--- src/rtl/lc3b_eviction_drain_pkg.sv ---
// Shared types for the L2 write-back eviction drain buffer: line address,
// FSM state and the eviction entry layout.
package lc3b_eviction_drain_pkg;

  typedef logic [11:0]  lc3b_line_addr;
  typedef logic [127:0] lc3b_line_data;

  typedef enum logic {
    evb_idle  = 1'b0,
    evb_write = 1'b1
  } lc3b_evb_state;

  typedef struct packed {
    logic          valid;
    logic          dirty;
    lc3b_line_addr addr;
    lc3b_line_data data;
  } lc3b_eviction_array_entry;

  // Line-aligned byte address of a stored line; the offset nibble is always zero.
  function automatic logic [15:0] lc3b_line_base(input lc3b_line_addr a);
    return {a, 4'h0};
  endfunction

endpackage

--- src/rtl/lc3b_evb_match.sv ---
// DEPTH-way line-address compare that reports the youngest matching valid
// entry, where age is measured backwards from the FIFO tail.
module lc3b_evb_match
  import lc3b_eviction_drain_pkg::*;
#(
  parameter int DEPTH = 4
) (
  input  logic                          [DEPTH-1:0] entry_valid,
  input  lc3b_line_addr                 [DEPTH-1:0] entry_addr,
  input  logic        [$clog2(DEPTH)-1:0]           tail,
  input  lc3b_line_addr                             query,
  output logic                                      hit,
  output logic        [$clog2(DEPTH)-1:0]           sel
);

  localparam int PTR_W = $clog2(DEPTH);

  logic [PTR_W-1:0] idx;

  // Walk from oldest slot (tail-DEPTH) to youngest (tail-1); the last match wins.
  always_comb begin
    hit = 1'b0;
    sel = '0;
    idx = '0;
    for (int k = DEPTH; k >= 1; k--) begin
      idx = tail - PTR_W'(k);
      if (entry_valid[idx] && (entry_addr[idx] == query)) begin
        hit = 1'b1;
        sel = idx;
      end
    end
  end

endmodule

--- src/rtl/lc3b_eviction_drain.sv ---
// Write-back eviction buffer between L2 and pmem: queues dirty lines, drains
// them in order, and forwards queued data to L2 lookups. Optional in-place
// merge of repeated evictions is enabled by LC3B_EVICTION_MERGE_EN.
module lc3b_eviction_drain
  import lc3b_eviction_drain_pkg::*;
#(
  parameter int DEPTH = 4
) (
  input  logic         clk,
  input  logic         rst_n,
  input  logic         evict_valid,
  input  logic [15:0]  evict_addr,
  input  logic [127:0] evict_data,
  output logic         evict_ready,
  input  logic [15:0]  lookup_addr,
  output logic         lookup_hit,
  output logic [127:0] lookup_data,
  input  logic         drain_allow,
  output logic         pmem_write,
  output logic [15:0]  pmem_address,
  output logic [127:0] pmem_wdata,
  input  logic         pmem_resp,
  output logic         empty
);

  localparam int PTR_W = $clog2(DEPTH);
  localparam int CNT_W = PTR_W + 1;

  lc3b_eviction_array_entry entries_q [DEPTH];
  lc3b_eviction_array_entry entries_d [DEPTH];
  logic [PTR_W-1:0]         head_q, head_d;
  logic [PTR_W-1:0]         tail_q, tail_d;
  logic [CNT_W-1:0]         count_q, count_d;
  lc3b_evb_state            state_q, state_d;
  logic                     pmem_write_q, pmem_write_d;
  logic [15:0]              pmem_address_q, pmem_address_d;
  logic [127:0]             pmem_wdata_q, pmem_wdata_d;

  logic [DEPTH-1:0]                valid_vec;
  lc3b_line_addr [DEPTH-1:0]       addr_vec;
  logic                            lk_hit;
  logic [PTR_W-1:0]                lk_idx;
  logic                            merge_hit;
  logic [PTR_W-1:0]                merge_idx;
  logic                            push, pop, do_merge, do_alloc;
  logic                            unused_low_bits;

  assign unused_low_bits = ^{evict_addr[3:0], lookup_addr[3:0]};

  always_comb begin
    valid_vec = '0;
    addr_vec  = '0;
    for (int i = 0; i < DEPTH; i++) begin
      valid_vec[i] = entries_q[i].valid;
      addr_vec[i]  = entries_q[i].addr;
    end
  end

  lc3b_evb_match #(.DEPTH(DEPTH)) u_lookup_match (
    .entry_valid (valid_vec),
    .entry_addr  (addr_vec),
    .tail        (tail_q),
    .query       (lookup_addr[15:4]),
    .hit         (lk_hit),
    .sel         (lk_idx)
  );

`ifdef LC3B_EVICTION_MERGE_EN
  logic [DEPTH-1:0] merge_valid_vec;

  // The in-flight head is invisible to merging so its pmem data never changes.
  always_comb begin
    merge_valid_vec = valid_vec;
    if (state_q == evb_write) merge_valid_vec[head_q] = 1'b0;
  end

  lc3b_evb_match #(.DEPTH(DEPTH)) u_merge_match (
    .entry_valid (merge_valid_vec),
    .entry_addr  (addr_vec),
    .tail        (tail_q),
    .query       (evict_addr[15:4]),
    .hit         (merge_hit),
    .sel         (merge_idx)
  );
`else
  assign merge_hit = 1'b0;
  assign merge_idx = '0;
`endif

  assign evict_ready  = (count_q < CNT_W'(DEPTH)) || merge_hit;
  assign empty        = (count_q == '0);
  assign lookup_hit   = lk_hit;
  assign lookup_data  = lk_hit ? entries_q[lk_idx].data : '0;
  assign pmem_write   = pmem_write_q;
  assign pmem_address = pmem_address_q;
  assign pmem_wdata   = pmem_wdata_q;

  assign push     = evict_valid && evict_ready;
  assign pop      = (state_q == evb_write) && pmem_resp;
  assign do_merge = push && merge_hit;
  assign do_alloc = push && !merge_hit;

  always_comb begin
    entries_d      = entries_q;
    head_d         = head_q;
    tail_d         = tail_q;
    count_d        = count_q;
    state_d        = state_q;
    pmem_write_d   = pmem_write_q;
    pmem_address_d = pmem_address_q;
    pmem_wdata_d   = pmem_wdata_q;

    if (pop) begin
      entries_d[head_q].valid = 1'b0;
      entries_d[head_q].dirty = 1'b0;
      head_d                  = head_q + PTR_W'(1);
    end

    if (do_merge) entries_d[merge_idx].data = evict_data;

    if (do_alloc) begin
      entries_d[tail_q].valid = 1'b1;
      entries_d[tail_q].dirty = 1'b1;
      entries_d[tail_q].addr  = evict_addr[15:4];
      entries_d[tail_q].data  = evict_data;
      tail_d                  = tail_q + PTR_W'(1);
    end

    case ({do_alloc, pop})
      2'b10:   count_d = count_q + CNT_W'(1);
      2'b01:   count_d = count_q - CNT_W'(1);
      default: count_d = count_q;
    endcase

    case (state_q)
      evb_idle: begin
        if ((count_q != '0) && drain_allow) begin
          state_d        = evb_write;
          pmem_write_d   = 1'b1;
          pmem_address_d = lc3b_line_base(entries_q[head_q].addr);
          // A merge landing on the head this same cycle must reach pmem.
          pmem_wdata_d   = (do_merge && (merge_idx == head_q)) ? evict_data
                                                               : entries_q[head_q].data;
        end
      end
      evb_write: begin
        if (pmem_resp) begin
          state_d      = evb_idle;
          pmem_write_d = 1'b0;
        end
      end
      default: begin
        state_d      = evb_idle;
        pmem_write_d = 1'b0;
      end
    endcase
  end

  always_ff @(posedge clk or negedge rst_n) begin
    if (!rst_n) begin
      for (int i = 0; i < DEPTH; i++) entries_q[i] <= '0;
      head_q         <= '0;
      tail_q         <= '0;
      count_q        <= '0;
      state_q        <= evb_idle;
      pmem_write_q   <= 1'b0;
      pmem_address_q <= '0;
      pmem_wdata_q   <= '0;
    end else begin
      for (int i = 0; i < DEPTH; i++) entries_q[i] <= entries_d[i];
      head_q         <= head_d;
      tail_q         <= tail_d;
      count_q        <= count_d;
      state_q        <= state_d;
      pmem_write_q   <= pmem_write_d;
      pmem_address_q <= pmem_address_d;
      pmem_wdata_q   <= pmem_wdata_d;
    end
  end

endmodule
--- config.mk ---
export PLATFORM = ihp-sg13g2
export DESIGN_NAME = lc3b_eviction_drain
export DESIGN_NICKNAME = d
export VERILOG_FILES = /design/src/rtl/lc3b_eviction_drain_pkg.sv /design/src/rtl/lc3b_evb_match.sv /design/src/rtl/lc3b_eviction_drain.sv
export SDC_FILE = /design/constraint.sdc
export NUM_CORES = 2
export LEC_CHECK = 0
export BUFFER_PORTS_ARGS = -buffer_cell sg13g2_buf_4
export CAP_MARGIN = 20
export CORE_AREA = 18 18 570 573
export DETAILED_ROUTE_END_ITERATION = 16
export DIE_AREA = 0 0 588 591
export SKIP_CTS_REPAIR_TIMING = 1
export SLEW_MARGIN = 10
export SYNTH_ARGS = -nofsm -noshare
export SYNTH_HDL_FRONTEND = slang
export SYNTH_SLANG_ARGS = --single-unit
--- constraint.sdc ---
create_clock -name clk -period 3.1 [get_ports clk]
set_input_delay 0.31 -clock clk [delete_from_list [all_inputs] [get_ports clk]]
set_output_delay 0.31 -clock clk [all_outputs]
set_load 0.01 [all_outputs]
==> Word level (Yosys, flattened, before mapping) <==
Index checks and enable logic that the tools add are counted.
{ "word_totals": {"register_bits": 717, "inputBits": 165, "elab_cells": 124} }
{ "op_classes": {"n_addsub": 7, "magnitude_cmp": 10, "n_eq_ne": 8, "n_mux": 58, "bitwise_logic": 4, "n_reduce_logical": 14} }
{ "ops": {"columns": ["cell", "n"], "rows": [
  ["$bwmux W568", 6],
  ["$demux W142 S2", 6],
  ["$mux W568", 2],
  ["$bmux W142 S2", 2],
  ["$mux W128", 4],
  ["$mux W140", 3],
  ["$mux W142", 2],
  ["$mux W141", 2],
  ["$bmux W12 S2", 4],
  ["$eq A12 B12 Y1", 4],
  ["$mux W12", 4],
  ["$lt A2 B3 Y1 const B", 4],
  ["$mux W1", 12],
  ["$ge A3 B3 Y1 const B", 3],
  ["$logic_and A1 B1 Y1", 9],
  ["$not A2 Y3", 3],
  ["$bmux W1 S2", 4],
  ["$mux W2", 4],
  ["$lt A3 B1 Y1 const B", 2],
  ["$pmux W3 S2", 1],
  ["$add A2 B1 Y2 const B", 2],
  ["$ne A2 B2 Y1 const B", 2],
  ["$pmux W1 S2", 2],
  ["$reduce_and A2 Y1", 2],
  ["11 further kinds", 12]
]} }

==> Longest topological paths before layout <==
{ "depth": {"word_depth": 13, "depth_mapped": 17, "ltp_nobuf": 9} }

==> By module <==
Synthesis repeated with hierarchy kept, for this count alone.
{ "unflattened": {"cells_unflattened": 2310, "area_unflattened_um2": 66261.5} }
{ "by_module_without_submodules": {"columns": ["module", "instances", "cells_each", "area_each_um2", "seq_area_each_um2"], "rows": [
  ["lc3b_eviction_drain", 1, 2023, 62163.2, 34929.0],
  ["lc3b_evb_match", 1, 287, 4098.3, 0.0]
]} }

==> Worst setup path before layout <==
Ideal clock, no wire load.
{ "synth_path": {"path_type": "flip-flop to output port", "start": "register tail_q[1]", "end": "output lookup_data[100]", "t_arrival_ns": 1.975, "t_required_ns": 2.790, "path_slack_ns": 0.815, "stages_incl_launch_ff": 17, "n_path_buf": 7, "cell_sequence": "dfrbpq_1 > buf_16 > buf_16 > buf_16 > mux2_1 > mux2_2 > xnor2_1 > nand4_1 > nor4_2 > a21o_2 > buf_8 > buf_16 > buf_16 > buf_16 > mux2_1 > a22oi_1 > a21o_1"} }
{ "synth_between": {"elab_chain_len": 13, "word_cells_on_any_way": 40, "classes_between": "add/sub (3); eq/ne (4); mux (28); bitwise (1); reduce/logical (4)"} }
{ "synth_lines": {"columns": ["item", "line", "source"], "rows": [
  ["from (decl)", "lc3b_eviction_drain.sv:32", "logic [PTR_W-1:0] tail_q, tail_d;"],
  ["from (signal assigned)", "lc3b_eviction_drain.sv:172", "tail_q <= tail_d;"],
  ["$sub A2 B2 Y2 / $bmux W12 S2 (equally long branches)", "lc3b_evb_match.sv:26, lc3b_evb_match.sv:27", null],
  ["$bmux W12 S2 / $mux W12 (equally long branches)", "lc3b_evb_match.sv:27", "if (entry_valid[idx] && (entry_addr[idx] == query)) begin"],
  ["$mux W12 (implied by the code) / $eq A12 B12 Y1 (equally long branches)", "lc3b_evb_match.sv:27", null],
  ["$eq A12 B12 Y1 / $logic_and A1 B1 Y1 (equally long branches)", "lc3b_evb_match.sv:27", null],
  ["$logic_and A1 B1 Y1 / $mux W2 (equally long branches)", "lc3b_evb_match.sv:27", null],
  ["$mux W2 (3 in series)", "lc3b_evb_match.sv:27", null],
  ["$not A2 Y3 (implied by the code)", "lc3b_eviction_drain.sv:93", "assign lookup_data = lk_hit ? entries_q[lk_idx].data : '0;"],
  ["$bmux W142 S2", "lc3b_eviction_drain.sv:93", null],
  ["$mux W128 (implied by the code) (2 in series)", "lc3b_eviction_drain.sv:93", null],
  ["$mux W128 *", "lc3b_eviction_drain.sv:93", null],
  ["to (decl)", "lc3b_eviction_drain.sv:17", "output logic [127:0] lookup_data,"]
]} }
Every way passes the cells marked *; elsewhere a longest branch is shown, timed or not. The select of a mux whose other input is x is not followed.

==> Worst setup path after layout <==
{ "layout_path": {"start": "register tail_q[1]", "end": "output lookup_data[34]"} }
The elaborated chain is that of the path after synthesis.

==> impl_results.md <==
* First-pass GRT wire length at between 300000 and 400000 µm
* Mean post-synth cell area at between 15 and 20 µm²
* Max_slew headroom at 0.801
* Final setup viols at 73
* Min Tclk post-route at roughly 3.2 ns
* Hpwl dp at 192000 µm
* Tightest Hold Check Type: input port to flop
* Initial Util at 0.299
* Largest net degree at the start of global routing at 17
* H-tree depth at 4
* Status: finished with violations
* Failing checks: max-fanout violations, negative setup slack
* CTS tree: done
* DR vias at roughly 46000
* Fill cell count at between 15000 and 20000
* Cts bufs inserted at roughly 110
* Layout area overhead at 18.0%
* Max Clk Rate at 316 MHz
* Setup ws final at -0.0658 ns
* R2r worst-path depth at 7
* Max-slew violations at 0
* Reg clk slew, reported paths at about 0.030 ns
* R2R Path End: entries_q[453]$_DFFE_PN0P_
* Post-route DRC at 0
* Synth warn at 1
* Vias in the first global route at around 45000
* Port-buffer cells at 428
* Placed Instances at between 6000 and 7000
* Commonest non-fill, non-tap cell in the layout: mux2_1
* WL/cell at 39.4 µm
* Setup slack, reg-to-reg at 0.96 ns
* Crit path from: tail_q[1]$_DFFE_PN0P_
* Layout Nets at between 6000 and 7000
* Clk root buf: buf_16
* Drt total wl at between 200000 and 250000 µm
* Worst setup EP type: output pin
* Hold Crit Endpoint: entries_q[211]$_DFFE_PN0P_
* Slew at the pin with the worst max-slew slack at ~0.50 ns
* Seq. cell area at 34900 µm²
* Iter 0 DRT Violations at roughly 3500
* Synth Instances at approximately 5100
* Final Skew at roughly 0.018 ns
* GRT Util Overall at 0.0878
* RSZ-0062 raised after global routing: true
* Die Ht at slightly below 600 µm
* Fin cells at slightly above 6000
* Die ar. at roughly 350000 µm²
* Post-synthesis sequential area ratio at 0.384
* Remaining global-route overflow at 0
* Synth Flop Type: dfrbpq_1
* WL Metal3 at between 100000 and 150000 µm
* Tcrit/Tclk final at 1.02
* Metal2 Wirelength at between 100000 and 150000 µm
* Seq cells post-synth at ~700
* WS Path Type: flop to output pin
* Worst-Skew Late Latency at around 0.38 ns
* Worst Hold Launch: evict_data[69]
* Vias per inst at ~7.3
* CORE AREA at 304000 µm²
* Die W at ~590 µm
* Antenna Nets Post-Route at 0
* Max-cap violations at 0
* Maximum net fanout on the critical path at 6
* Worst Hold Depth at 2
* Post-synth cell types at 38
* Most frequent cells in the layout: mux2_1, nand2_1, buf_1
* Max-fanout violation count at 1
* Initial antenna violation count at 2
* Rows at around 150
* Final GP Congestion at about 0.53
* Multi-input logic area at just under 50000 µm²
* Worst Path Required at ~2.8 ns
* Startpoint Class: flop
* Boundary Pins at approximately 440
* Hold Fails Final Rpt at 0
* Fin Setup TNS at -2.05 ns
* Metal4 WL at 12800 µm
* Max Buffers Root-to-Sink at 3
* Leak Pwr at between 10000 and 15000 nW
* Top sig layer: Metal5
* Post-Syn Area at a little over 90000 µm²
* R2r startpoint: tail_q[0]$_DFFE_PN0P_
* IR drop worst, VDD at 0.0202 V
* Number of well taps at 0
* Worst EP arrival at 2.86 ns
* CTS sink count at between 700 and 800
* Share of layout cells above drive strength 1 at 0.168
* Drt pass-1 iters at 6
* Cell area power density at about 430 nW/µm²
-- cells in the mapped netlist (12+ instances only) --
library cell | instances | share of area
dfrbpq_1 | 713 | 0.38
a21o_1 | 137 | 0.019
buf_8 | 50 | 0.013
a221oi_1 | 259 | 0.041
nor3_2 | 30 | 0.0054
nor2_1 | 12 | 0.00096
buf_16 | 35 | 0.017
or2_1 | 130 | 0.013
nand4_1 | 138 | 0.017
buf_2 | 167 | 0.017
a22oi_1 | 133 | 0.016
buf_4 | 55 | 0.0088
nand3_1 | 265 | 0.026
nand2_1 | 786 | 0.063
nand2b_1 | 15 | 0.0015
a21oi_1 | 261 | 0.026
xnor2_1 | 47 | 0.0075
mux2_1 | 879 | 0.18
mux4_1 | 159 | 0.067
buf_1 | 328 | 0.026
o21ai_1 | 12 | 0.0012
nor3_1 | 482 | 0.048
-- layer usage --
layer / track usage / up-vias
Metal5: 0.0000484 / -
Metal1: - / 21900
Metal3: 0.149 / 1933
Metal4: 0.00366 / 39
Metal2: 0.203 / 21700
-- worst max-delay path, stage by stage, from the launching register on --
cell and delay, ns:
dfrbpq_2 0.23, buf_8 0.11, buf_4 0.11, mux2_1 0.18, xnor2_1 0.11, or4_1 0.17
a221oi_1 0.21, buf_4 0.18, and2_2 0.14, nor2_2 0.05, a221oi_1 0.15, buf_2 0.13
buf_8 0.10, buf_16 0.09, buf_1 0.09, buf_8 0.09, a22oi_1 0.07, a21o_2 0.18
buf_8 0.09
-- kinds of logic after synthesis --
group / after synthesis / share of synthesized area
buffers and inverters: 646 / 0.0827
and+or+nand+nor: 1884 / 0.178
xor gates and xnor gates: 56 / 0.00893
AOI/OAI and AO/OA: 803 / 0.104
other: 1 / 0.0000798
DFF: 713 / 0.384
muxes: 1041 / 0.243
-- power breakdown --
group / internal (W) / total, W / switching, W
Clock: 0.00534 / 0.00827 / 0.00292
Sequential: 0.0185 / 0.0216 / 0.00307
Combinational: 0.00898 / 0.0164 / 0.00737
-- how the worst max path moves through the flow --
stage	cells after the start	slack, ns	end
after floorplan	16	0.82	lookup_data[100]
after global placement	17	-0.10	lookup_data[2]
after detailed placement	17	-0.15	lookup_data[78]
after CTS	17	-0.61	lookup_data[78]
after global routing	19	-0.34	lookup_data[2]
final	18	-0.07	lookup_data[34]
-- through the flow --
step / cell area, µm² / util / total power [W] / setup WS [ns] / hold WS (ns)
floorplan: 91000 / - / 0.0323 / 0.815 / 0.289
global placement: 99300 / 0.326 / 0.0370 / -0.101 / 0.299
detailed placement: 99300 / 0.326 / 0.0374 / -0.146 / 0.312
CTS: 105000 / 0.343 / 0.0458 / -0.608 / -0.0312
global route: 107000 / 0.353 / 0.0483 / -0.343 / 0.000704
finish: 107000 / 0.353 / 0.0462 / -0.0658 / 0.142
-- flip-flops by register name, indices dropped and copies added (netlist names) --
| name | flops |
|---|---|
| state_q | 1 |
| entries_q | 516 |
| count_q | 3 |
| pmem_write | 1 |
| pmem_address | 12 |
| tail_q | 2 |
| pmem_wdata | 128 |
| head_q | 2 |
| addr_vec | 48 |
-- area by class of cell --
cell class / count / area share
Inverter: 11 / 0.000625
Timing Repair Buffer: 1592 / 0.172
Clock inverter: 1 / 0.0000507
Antenna cell: 1 / 0.0000507
Tie cell: 4 / 0.000270
Clock buffer: 114 / 0.0482
Sequential cell: 713 / 0.325
Multi-Input combinational cell: 3784 / 0.453
Note: power is estimated with default switching activity, not from simulation.
